`config.mk`:
```
export PLATFORM = asap7
export DESIGN_NAME = load_store_unit_flat
export DESIGN_NICKNAME = d
export VERILOG_FILES = /design/src/rtl/load_store_unit_if.sv /design/src/rtl/load_store_unit.sv /design/src/flat_wrapper.sv
export SDC_FILE = /design/constraint.sdc
export NUM_CORES = 1
export LEC_CHECK = 0
export BUFFER_PORTS_ARGS = -buffer_cell BUFx3_ASAP7_75t_R
export CORE_MARGIN = 1
export CORE_UTILIZATION = 62
export CORNER = BC
export DETAILED_ROUTE_END_ITERATION = 16
export PLACE_DENSITY_LB_ADDON = 0.12
export SETUP_SLACK_MARGIN = 30.0
export SLEW_MARGIN = 20
export SYNTH_ARGS = -nofsm -noshare
export SYNTH_HDL_FRONTEND = slang
export SYNTH_SLANG_ARGS = --single-unit
```
`constraint.sdc`:
```
# times in ps, capacitances in fF
create_clock -name clk -period 505 [get_ports clk]
set_input_delay 126.25 -clock clk [delete_from_list [all_inputs] [get_ports clk]]
set_output_delay 126.25 -clock clk [all_outputs]
set_load 1 [all_outputs]
```
`src/rtl/load_store_unit_if.sv`:
```
// load_store_unit_if: request/response and memory-side signals of the load/store unit.
interface load_store_unit_if;
    logic        start;
    logic [3:0]  op;
    logic [31:0] addr;
    logic [31:0] wdata;
    logic        busy;
    logic        done;
    logic [31:0] rdata;
    logic        addr_error;
    logic [31:0] data_address;
    logic        data_read;
    logic        data_write;
    logic [31:0] data_writedata;
    logic [31:0] data_readdata;
    modport slave (
        input  start, op, addr, wdata, data_readdata,
        output busy, done, rdata, addr_error, data_address, data_read, data_write, data_writedata
    );
    modport master (
        output start, op, addr, wdata, data_readdata,
        input  busy, done, rdata, addr_error, data_address, data_read, data_write, data_writedata
    );
endinterface

```
`src/rtl/load_store_unit.sv`:
```
// load_store_unit: big-endian byte/half/word loads and stores, with LWL/LWR and read-modify-write for SB/SH.
module load_store_unit (
    input logic clk,
    input logic reset,
    load_store_unit_if.slave bus
);
    typedef enum logic [1:0] {IDLE, READ, WRITE, FINISH} state_t;
    state_t state, state_n;
    logic [3:0]  op_q;
    logic [31:0] addr_q, wdata_q, mem_q, rdata_q;
    logic        done_q, addr_error_q, legal, aligned;
    logic [1:0]  off;
    logic [31:0] byte_w, half_w, lwl_w, lwr_w, load_val, mask, rep, merged;
    assign off = addr_q[1:0];
    always_comb begin
        legal   = bus.op <= 4'd6 || (bus.op >= 4'd8 && bus.op <= 4'd10);
        aligned = !((bus.op == 4'd2 || bus.op == 4'd3 || bus.op == 4'd9) && bus.addr[0]) &&
                  !((bus.op == 4'd4 || bus.op == 4'd10) && |bus.addr[1:0]);
    end
    always_comb begin
        state_n = state == IDLE  ? (bus.start && legal && aligned ? (bus.op == 4'd10 ? WRITE : READ) : IDLE)
                : state == READ  ? (op_q[3] ? WRITE : FINISH)
                : state == WRITE ? FINISH : IDLE;
        bus.busy       = state != IDLE;
        bus.data_read  = state == READ;
        bus.data_write = state == WRITE;
    end
    // Load path: shift the addressed lane down (or up for LWL) and fill from rt where needed.
    always_comb begin
        byte_w   = bus.data_readdata >> {~off, 3'b000};
        half_w   = off[1] ? bus.data_readdata : bus.data_readdata >> 16;
        lwl_w    = (bus.data_readdata << {off, 3'b000}) | (wdata_q & ~(32'hFFFF_FFFF << {off, 3'b000}));
        lwr_w    = (bus.data_readdata >> {~off, 3'b000}) | (wdata_q & ~(32'hFFFF_FFFF >> {~off, 3'b000}));
        load_val = op_q == 4'd0 ? {{24{byte_w[7]}}, byte_w[7:0]}
                 : op_q == 4'd1 ? {24'h0, byte_w[7:0]}
                 : op_q == 4'd2 ? {{16{half_w[15]}}, half_w[15:0]}
                 : op_q == 4'd3 ? {16'h0, half_w[15:0]}
                 : op_q == 4'd5 ? lwl_w
                 : op_q == 4'd6 ? lwr_w : bus.data_readdata;
    end
    // Store path: merge the replicated store lane into the previously read word.
    always_comb begin
        mask   = op_q == 4'd8 ? 32'hFF00_0000 >> {off, 3'b000} : (off[1] ? 32'h0000_FFFF : 32'hFFFF_0000);
        rep    = op_q == 4'd8 ? {4{wdata_q[7:0]}} : {2{wdata_q[15:0]}};
        merged = (mem_q & ~mask) | (rep & mask);
        bus.data_writedata = op_q == 4'd10 ? wdata_q : merged;
    end
    assign bus.data_address = {addr_q[31:2], 2'b00};
    assign bus.rdata        = rdata_q;
    assign bus.done         = done_q;
    assign bus.addr_error   = addr_error_q;
    always_ff @(posedge clk or posedge reset) begin
        if (reset) begin
            state        <= IDLE;
            op_q         <= 4'h0;
            addr_q       <= 32'h0;
            wdata_q      <= 32'h0;
            mem_q        <= 32'h0;
            rdata_q      <= 32'h0;
            done_q       <= 1'b0;
            addr_error_q <= 1'b0;
        end else begin
            state        <= state_n;
            done_q       <= (state == READ && !op_q[3]) || state == WRITE;
            addr_error_q <= state == IDLE && bus.start && !(legal && aligned);
            if (state == IDLE && bus.start) begin
                op_q    <= bus.op;
                addr_q  <= bus.addr;
                wdata_q <= bus.wdata;
            end
            if (state == READ) begin
                mem_q <= bus.data_readdata;
                if (!op_q[3]) rdata_q <= load_val;
            end
        end
    end
endmodule

```
`src/flat_wrapper.sv`:
```
// flat-port wrapper written by rule: the top's interface ports become plain ports
module load_store_unit_flat 
  (clk, reset, bus_start, bus_op, bus_addr, bus_wdata, bus_data_readdata, bus_busy, bus_done, bus_rdata, bus_addr_error, bus_data_address, bus_data_read, bus_data_write, bus_data_writedata);
  load_store_unit_if bus_i ();
  input logic clk;
  input logic reset;
  input wire logic [$bits(bus_i.start)-1:0] bus_start;
  input wire logic [$bits(bus_i.op)-1:0] bus_op;
  input wire logic [$bits(bus_i.addr)-1:0] bus_addr;
  input wire logic [$bits(bus_i.wdata)-1:0] bus_wdata;
  input wire logic [$bits(bus_i.data_readdata)-1:0] bus_data_readdata;
  output wire logic [$bits(bus_i.busy)-1:0] bus_busy;
  output wire logic [$bits(bus_i.done)-1:0] bus_done;
  output wire logic [$bits(bus_i.rdata)-1:0] bus_rdata;
  output wire logic [$bits(bus_i.addr_error)-1:0] bus_addr_error;
  output wire logic [$bits(bus_i.data_address)-1:0] bus_data_address;
  output wire logic [$bits(bus_i.data_read)-1:0] bus_data_read;
  output wire logic [$bits(bus_i.data_write)-1:0] bus_data_write;
  output wire logic [$bits(bus_i.data_writedata)-1:0] bus_data_writedata;
  assign bus_i.start = bus_start;
  assign bus_i.op = bus_op;
  assign bus_i.addr = bus_addr;
  assign bus_i.wdata = bus_wdata;
  assign bus_i.data_readdata = bus_data_readdata;
  assign bus_busy = bus_i.busy;
  assign bus_done = bus_i.done;
  assign bus_rdata = bus_i.rdata;
  assign bus_addr_error = bus_i.addr_error;
  assign bus_data_address = bus_i.data_address;
  assign bus_data_read = bus_i.data_read;
  assign bus_data_write = bus_i.data_write;
  assign bus_data_writedata = bus_i.data_writedata;
  load_store_unit u_core (.clk(clk), .reset(reset), .bus(bus_i));
endmodule
```
# == After elaboration in Yosys (flattened, before gate mapping) ==
# Cells that the tools add are included.
# classes
bitwise_logic,12
magnitude_cmp,3
n_shift,5
mux,17
n_eq_ne,14
n_reduce_logical,24
# op_table
cell,n
$mux W32,10
$and A32 B32 Y32,4
$not A32 Y32,3
$or A32 B32 Y32,3
$shr A32 B5 Y32 const A,2
$shl A32 B5 Y32,1
$shl A32 B5 Y32 const A,1
$shr A32 B5 Y32,1
$eq A4 B2 Y1 const B,4
$eq A4 B4 Y1 const B,4
$mux W16,1
$eq A4 B3 Y1 const B,3
$logic_and A1 B1 Y1,10
$mux W2,5
$logic_or A1 B1 Y1,5
$eq A4 B1 Y1 const B,1
$ge A4 B4 Y1 const B,1
$le A4 B3 Y1 const B,1
$le A4 B4 Y1 const B,1
$logic_not A1 Y1,4
$logic_not A4 Y1,1
$eq A2 B1 Y1 const B,1
$eq A2 B2 Y1 const B,1
$logic_not A2 Y1,1
other kinds (6),6
# totals
reg_bits,136
output_inout_bits,101
inputBits,103

# == Logic depth before layout (Yosys ltp) ==
# Gate-level depths: netlist of run 1.
# depth
word_depth,11
ltp_mapped,8

# == Worst setup path after synthesis of run 1 ==
# OpenSTA, ideal clock, no wires.
# synth_path
path_type,register -> output
startpoint,reg u_core.op_q[1]
endpoint,out bus_data_writedata[18]
t_required_ps,378.8
setup_slack_ps,195.7
arrival_time_ps,183.1
stages_incl_launch_ff,8
cell_sequence,DFFASRHQNx1 -> INVx2 -> BUFx3 -> AND4x1 -> BUFx2 -> BUFx2 -> AOI211x1 -> AO21x1
# synth_via
elab_chain_len,6
# synth_rtl
element,line,source
start: declaration,load_store_unit.sv:9,logic [3:0] op_q;
start signal: assignment,load_store_unit.sv:67,op_q <= bus.op;
$eq A4 B4 Y1,load_store_unit.sv:43,"mask = op_q == 4'd8 ? 32'hFF00_0000 >> {off, 3'b000} : (off[1] ? 32'h0000_FFFF : 32'hFFFF_0000);"
$mux W32,load_store_unit.sv:43,
$not A32 Y32,load_store_unit.sv:45,merged = (mem_q & ~mask) | (rep & mask);
$and A32 B32 Y32,load_store_unit.sv:45,
$or A32 B32 Y32,load_store_unit.sv:45,
$mux W32 *,load_store_unit.sv:46,bus.data_writedata = op_q == 4'd10 ? wdata_q : merged;
end: declaration,flat_wrapper.sv:19,output wire logic [$bits(bus_i.data_writedata)-1:0] bus_data_writedata;
# Mark *: on every way between the ends. The rest lies on a longest branch, timed or not.

# == Worst setup path in the final report of run 1 ==
# layout_path
startpoint,reg u_core.op_q[1]
endpoint,out bus_data_writedata[30]
# layout_via
elab_chain_len,6
# layout_rtl
element,line
$eq A4 B4 Y1,"load_store_unit.sv:43, load_store_unit.sv:44"
$mux W32,load_store_unit.sv:43
$not A32 Y32,load_store_unit.sv:45
$and A32 B32 Y32,load_store_unit.sv:45
$or A32 B32 Y32,load_store_unit.sv:45
$mux W32 *,load_store_unit.sv:46
# Marks and branches as above.

==> summary.md, run 1 <==
| Metric | Value |
|---|---|
| RR Startpoint | `u_core.addr_q[0]` |
| Share of cells above drive strength 1 | `41.1%` |
| Area grow syn2layout | `17.8%` |
| FF+latch count, synth | `136` |
| Leakage | `between 80 and 90 nW` |
| Iter 0 DRT Violations | `357` |
| Die Y | `17.1 µm` |
| Total grt overflow | `0` |
| Synth Cell Area | `142 µm²` |
| Tot Pwr | `around 3.3 mW` |
| H-Tree Depth | `4` |
| DR vias | `between 10000 and 15000` |
| Synth warn | `1` |
| Drt drc | `0` |
| GRT Util Overall | `15.3%` |
| Die ar. | `294 µm²` |
| Logic pwr share | `58.9%` |
| Xor-xnor portion of the synthesized cell area | `0%` |
| Tmin final | `463 ps` |
| Top FF cell, synth | `DFFASRHQNx1` |
| VDD IR max | `0.00642 V` |
| Clock Sinks | `136` |
| Ys async rst share | `100%` |
| Setup TNS | `0 ps` |
| Max capacitance violation total | `0` |
| Sequential Power Share | `27.8%` |
| RR Endpoint | `u_core.bus.rdata[26]` |
| Worst skew pair latency | `65 ps` |
| Routed Antenna Nets | `0` |
| Total core area | `~220 µm²` |
| Post-synthesis sequential area ratio | `36.3%` |
| Port buffer count | `201` |
| Most common cell after layout, fill and taps aside | `BUFx3` |
| Status | `finished, final reports clean` |
| CP Max Fanout | `23` |
| Slew @ Worst Pin | `about 200 ps` |
| Row count | `55` |
| Post-synthesis simple-gate area fraction | `14.6%` |
| WL M2 | `around 1200 µm` |
| Most frequent cells in the layout | `216 x BUFx3, 150 x AO21x1, 136 x DFFASRHQNx1, 136 x TIEHIx1, 126 x OA21x2` |
| Startpoint types | `register` |
| Pwr/cell area | `19900 mW/mm²` |
| Maximum clock path buffer count | `2` |
| Hold Crit Class | `register to register` |
| Compound-Gate Fraction of Synth Area | `38.6%` |
| Hold Buf Count CTS | `0` |
| Synthesized area per cell | `0.131 µm²` |
| CTS tree | `built` |
| M4 wire length | `570 µm` |
| Switching pwr | `about 1.4 mW` |
| GP Congestion | `0.618` |
| CTS buffer count | `17` |
| Switch share | `between 40% and 50%` |
| IO Pins | `roughly 200` |
| Maximum clock rate | `about 2.2 GHz` |
| Crit path cell chain | `INVx2, BUFx3, OR5x2, NAND2x1, OA211x2, AOI21x1, BUFx3` |
| Synth Instances | `~1100` |
| WP data required | `379 ps` |
| DRT Pass-1 Iters | `4` |
| Routed length per instance | `2.61 µm` |
| Clock network fraction of total power | `a little over an eighth` |
| Nets@finish | `1434` |
| Worst path max stage delay | `between 70 and 80 ps` |
| CP Capture Type | `output pin` |
| Final clock skew | `5.53 ps` |
| Final slew viol count | `0` |
| Crit path max-delay cell type | `DFFASRHQNx1` |
| Vias in the first global route | `between 10000 and 15000` |
| Count of cell types in the netlist | `42` |
| CP arrival | `337 ps` |
| Via density | `8.02` |
| Initial core utilization | `63.5%` |
| Largest net degree at the start of global routing | `97` |
| R2R depth | `7` |
| Critical path startpoint | `u_core.op_q[1]` |
| R2r setup slk | `150 ps` |
| Hold Violations, Final | `0` |
| Antenna diode count | `0` |
| Clk pin slew, worst setup/hold paths | `~14 ps` |
| Global-route wire length before repair | `5700 µm` |
| DP HPWL | `roughly 2700 µm` |
| Most frequent CP cell | `BUFx3` |
| Setup violators final | `0` |
| WL M3 | `1850 µm` |
| Slew HR | `38.7%` |
| Type of the worst setup path | `register to output pin` |
| Root buffer cell | `BUFx4` |
| Largest family of logic cells by synthesized area | `compound AO/OA/AOI/OAI gates` |
| Die width | `17.1 µm` |
| Total detailed-routing wirelength | `3800 µm` |
| Worst Setup EP | `bus_data_writedata[30]` |
| Period utilisation layout | `between 90% and 100%` |
| Int Power | `approximately 2.0 mW` |
| Unrepaired setup endpoints after global routing | `false` |
| Adder-cell share of the synthesized area | `0%` |
==> synthesized netlist by cell type (2+ instances only) <==
master / n / area [µm²]
OAI22x1: 6 / 0.875
INVx1: 90 / 3.94
AO211x2: 2 / 0.467
AND3x1: 3 / 0.262
BUFx6f: 6 / 0.875
OR3x1: 7 / 0.612
DFFASRHQNx1: 136 / 51.6
AO21x1: 150 / 13.1
NOR2x1: 13 / 1.14
AO22x1: 20 / 2.62
OR4x1: 3 / 0.306
OA211x2: 79 / 9.21
BUFx2: 101 / 7.36
AO22x2: 2 / 0.292
OR2x2: 15 / 1.31
AOI211x1: 18 / 3.15
OAI21x1: 13 / 1.52
BUFx12f: 2 / 0.525
OA22x2: 10 / 1.46
INVx2: 3 / 0.175
AND2x2: 46 / 4.02
OA21x2: 126 / 12.9
BUFx3: 18 / 1.57
AND5x1: 10 / 1.17
AOI21x1: 46 / 5.37
AO221x1: 7 / 1.02
NAND2x1: 124 / 10.8
AOI22x1: 5 / 0.729
AND4x1: 5 / 0.510
AO31x2: 7 / 1.63
==> power groups by stage <==
stage / Clock, mW / Sequential (mW) / Combinational (mW)
after detailed placement: 0 / 0.936 / 1.92
after CTS: 0.442 / 0.927 / 1.93
after global routing: 0.456 / 0.934 / 2.03
after global placement: 0 / 0.935 / 1.91
after floorplan: 0 / 0.868 / 1.63
final: 0.443 / 0.929 / 1.96
==> per-stage QoR <==
step	cells	setup WS (ps)	hold WS, ps	utilization, %	area, µm²
after global routing	1454	35.6	49.3	74.9	167
after global placement	1418	102	47.6	71.5	160
after floorplan	1221	125	46.4	-	148
after detailed placement	1418	99.7	47.8	71.5	160
final	1454	41.7	48.8	74.9	167
after CTS	1450	30.8	48.4	74.7	167
==> logic make-up after synthesis <==
kind of cell           after synthesis
AOI/OAI and AO/OA                  494
and+or+nand+nor                    230
buffers and inverters              223
DFF                                136
other                                2
==> worst max-delay path, delay by kind of cell, from the launching register on <==
family | cells | cell delay [ps]
AOI/OAI and AO/OA | 2 | 39
buffers and inverters | 3 | 54
DFF | 1 | 74
and+or+nand+nor | 2 | 100
==> area by class of cell <==
cell class / count / area, µm²
multi-input cells: 724 / 75.9
fillers: 1219 / 56.2
flip-flops and latches: 136 / 51.6
repair buffers: 219 / 19.3
tie cells: 138 / 6.04
inverters: 95 / 4.33
clock inverters: 15 / 3.79
clock buffers: 17 / 3.37
well taps: 110 / 3.21
==> worst min path at each step <==
stage | end | start | cells after the start
floorplan | u_core.mem_q[0] | u_core.mem_q[0] | 2
global placement | u_core.mem_q[3] | u_core.mem_q[3] | 2
detailed placement | u_core.mem_q[3] | u_core.mem_q[3] | 2
CTS | u_core.mem_q[3] | u_core.mem_q[3] | 2
global route | u_core.mem_q[6] | u_core.mem_q[6] | 2
finish | u_core.mem_q[2] | u_core.mem_q[2] | 2
==> sequential cells by signal (all words and copies together) (netlist names) <==
name,count
u_core.op_q,4
u_core.bus.done,1
u_core.addr_q,32
u_core.state,2
u_core.mem_q,32
u_core.bus.rdata,32
u_core.bus.addr_error,1
u_core.wdata_q,32
==> metal layers <==
layer,part of all wire [%],up-vias,global-route usage (%)
M5,5.3,0,5.67
M7,0,-,0
M4,15,185,5.81
M3,49,1122,29.8
M2,31,6228,34.2
M1,-,4124,-
M6,0,0,0
==> timing repair <==
item	in CTS	in global routing
setup buffers	0	4
resized for setup	0	1
setup endpoints to repair	0	24
Note: power is estimated with default switching activity, not from simulation.
==> run 2, diff against run 1 <==
--- a/config.mk
+++ b/config.mk
@@ -5,14 +5,16 @@
 export SDC_FILE = /design/constraint.sdc
 export NUM_CORES = 1
 export LEC_CHECK = 0
-export BUFFER_PORTS_ARGS = -buffer_cell BUFx3_ASAP7_75t_R
+export BUFFER_PORTS_ARGS = -buffer_cell BUFx4_ASAP7_75t_R
 export CORE_MARGIN = 1
 export CORE_UTILIZATION = 62
 export CORNER = BC
 export DETAILED_ROUTE_END_ITERATION = 16
 export PLACE_DENSITY_LB_ADDON = 0.12
 export SETUP_SLACK_MARGIN = 30.0
+export SKIP_LAST_GASP = 1
 export SLEW_MARGIN = 20
 export SYNTH_ARGS = -nofsm -noshare
 export SYNTH_HDL_FRONTEND = slang
 export SYNTH_SLANG_ARGS = --single-unit
+export TNS_END_PERCENT = 1
==> run 2 against run 1 <==
  * Combinational power grew 2%
  * Sequential cell count did not move
  * Non-clock buffer count shrank 4
  * Clock power shrank 3%
  * Setup slack lost 15 ps
  * Utilization is 0.80 points higher
  * Global-route usage fell by 0.14 points
  * Sequential power shrank 0.4%
  * Largest cell class unchanged
==> summary.md, run 2 (synthesis results as in run 1) <==
| Metric | Value |
|---|---|
| GP Congestion | `0.621 (+0.57%)` |
| Most common cell after layout, fill and taps aside | `BUFx4` |
| Initial core utilization | `63.5% (unchanged)` |
| CP top delay family | `buffers and inverters` |
| Slew @ Worst Pin | `258 ps (+61.3 ps)` |
| Dpl cell area | `163 µm² (+1.8%)` |
| CP Max Fanout | `45 (+96%)` |
| CTS buffer count | `17 (unchanged)` |
| RR Startpoint | `u_core.state[1]` |
| Tmin final | `478 ps (+15.0 ps)` |
| Worst skew pair latency | `66 ps (about the same)` |
| Setup TNS | `0 ps (unchanged)` |
| Switch share | `39.4% (-1.1 points)` |
| Crit path cell chain | `INVx2, NOR2x1, AOI211x1, AO21x1, BUFx4` |
| Clock Sinks | `136 (unchanged)` |
| Final slew viol count | `0 (unchanged)` |
| Clk pin slew, worst setup/hold paths | `13 ps (about the same)` |
| Global-route wire length before repair | `5670 µm (-0.54%)` |
| Type of the worst setup path | `register to output pin` |
| Final clock skew | `7.28 ps (+1.75 ps)` |
| WHS Endpoint | `u_core.mem_q[5]` |
| Routed Antenna Nets | `0 (unchanged)` |
| Startpoint types | `register` |
| Leakage | `90.4 nW (+2.4%)` |
| Post-layout util | `75.7% (+0.80 points)` |
| Die ar. | `294 µm² (unchanged)` |
| Maximum clock rate | `2.09 GHz (-3.1%)` |
| Hold Crit Class | `register to register` |
| Unrepaired setup endpoints after global routing | `true` |
| Iter 0 DRT Violations | `443 (+24%)` |
| Period utilisation layout | `94.7% (+3.0 points)` |
| DR vias | `11600 (-0.23%)` |
| IO Pins | `204 (unchanged)` |
| Drt drc | `0 (unchanged)` |
| Maximum clock path buffer count | `2 (unchanged)` |
| Crit path max-delay cell type | `DFFASRHQNx1` |
| Hold Violations, Final | `0 (unchanged)` |
| Sequential Power Share | `27.5% (-0.3 points)` |
| Switching pwr | `1.32 mW (-2.1%)` |
| Logic pwr share | `59.7% (+0.8 points)` |
| Port buffer count | `201 (unchanged)` |
| Area grow syn2layout | `19.1%` |
| Stages on the worst setup path | `5 (-2)` |
| Hold_ws | `48.1 ps (-0.663 ps)` |
| Total grt overflow | `0 (unchanged)` |
| Critical hold path startpoint | `u_core.mem_q[5]` |
| Clock network fraction of total power | `12.8% (-0.5 points)` |
| R2R depth | `4 (-3)` |
| RR Endpoint | `u_core.wdata_q[17]` |
| Slew HR | `19.5% (-19 points)` |
| Total core area | `224 µm² (unchanged)` |
| WP data required | `379 ps (about the same)` |
| Nets@finish | `1430 (-0.28%)` |
| Share of cells above drive strength 1 | `40.8% (-0.25 points)` |
| H-Tree Depth | `4 (unchanged)` |
| R2r setup slk | `174 ps (+24 ps)` |
| Int Power | `2.04 mW (+2.6%)` |
| Via density | `8.02 (about the same)` |
| Largest net degree at the start of global routing | `98 (+1.0%)` |
| Tot Pwr | `3.36 mW (+0.69%)` |
| Worst path max stage delay | `77 ps (+2 ps)` |
| Die Y | `17.1 µm (unchanged)` |
| Row count | `55 (unchanged)` |
| CP Capture Type | `output pin` |
| Total detailed-routing wirelength | `3770 µm (-0.74%)` |
| Pwr/cell area | `19800 mW/mm² (-0.36%)` |
| Root buffer cell | `BUFx4` |
| WHS Path Cells | `2 (unchanged)` |
| CP bufs+invs | `2 (-1)` |
| CTS tree | `built` |
| Routed length per instance | `2.60 µm (-0.46%)` |
| Max capacitance violation total | `0 (unchanged)` |
| Setup violators final | `0 (unchanged)` |
| Status | `finished, final reports clean` |
| Antenna diode count | `0 (unchanged)` |
| Most frequent cells in the layout | `202 x BUFx4, 150 x AO21x1, 136 x DFFASRHQNx1, 136 x TIEHIx1, 126 x OA21x2` |
| Vias in the first global route | `10300 (-0.13%)` |
| DRT Pass-1 Iters | `4 (unchanged)` |
| Design area | `169 µm² (+1.1%)` |
| CP arrival | `352 ps (+15 ps)` |
| Die width | `17.1 µm (unchanged)` |
| DP HPWL | `2740 µm (-0.16%)` |
| GRT Util Overall | `15.2% (-0.14 points)` |
| Hold Buf Count CTS | `0 (unchanged)` |
| VDD IR max | `0.00776 V (+21%)` |
[run 2: tightest hold or removal path: stages, from the launching register on]
cell and delay [ps]:
DFFASRHQNx1 42, NAND2x1 7, OA21x2 12
[run 2: worst max-delay path by stage]
| stage | start | to | slack [ps] |
|---|---|---|---|
| after floorplan | reset | u_core.addr_q[0] | 125 |
| after global placement | u_core.op_q[2] | bus_data_writedata[30] | 104 |
| after detailed placement | u_core.op_q[2] | bus_data_writedata[30] | 98 |
| after CTS | u_core.op_q[2] | bus_data_writedata[30] | 30 |
| after global routing | u_core.addr_q[1] | bus_data_writedata[22] | 23 |
| final | u_core.addr_q[1] | bus_data_writedata[16] | 27 |
[run 2: layout make-up]
| cell class | instances | area, µm² |
|---|---|---|
| multi-input cells | 724 | 75.9 |
| fillers | 1192 | 54.5 |
| clock inverters | 14 | 2.83 |
| clock buffers | 18 | 3.54 |
| tie cells | 138 | 6.04 |
| flip-flops and latches | 136 | 51.6 |
| repair buffers | 215 | 21.9 |
| inverters | 95 | 4.33 |
| well taps | 110 | 3.21 |
[run 2: layer usage]
metal / vias to the layer above / GRT usage [%] / part of all wire, % / wire, µm
M5: 2 / 4.99 / 4.8 / 182
M6: 0 / 0 / 0 / 0
M3: 1193 / 29.8 / 48 / 1830
M7: - / 0 / 0 / 0
M2: 6156 / 34.1 / 30 / 1140
M4: 165 / 5.85 / 16 / 619
M1: 4116 / - / - / -
[run 2: per-stage QoR]
step | instances | setup WS (ps)
3_5_place_dp | 1417 | 98.4
5_1_grt | 1450 | 23.2
6_report | 1450 | 26.7
4_1_cts | 1449 | 30.2
3_3_place_gp | 1417 | 104
2_1_floorplan | 1221 | 125
[run 2: power groups by stage]
stage	combinational (mW)	clock [mW]	sequential [mW]
CTS	1.98	0.428	0.924
detailed placement	1.97	0	0.933
finish	2.00	0.429	0.925
global route	2.07	0.443	0.930
floorplan	1.63	0	0.868
global placement	1.95	0	0.932
[run 2: what timing repair did]
| item | CTS | global route |
|---|---|---|
| setup buffers | 0 | 1 |
| endpoints found under the setup margin | 0 | 24 |
| gates resized for setup | 0 | 0 |
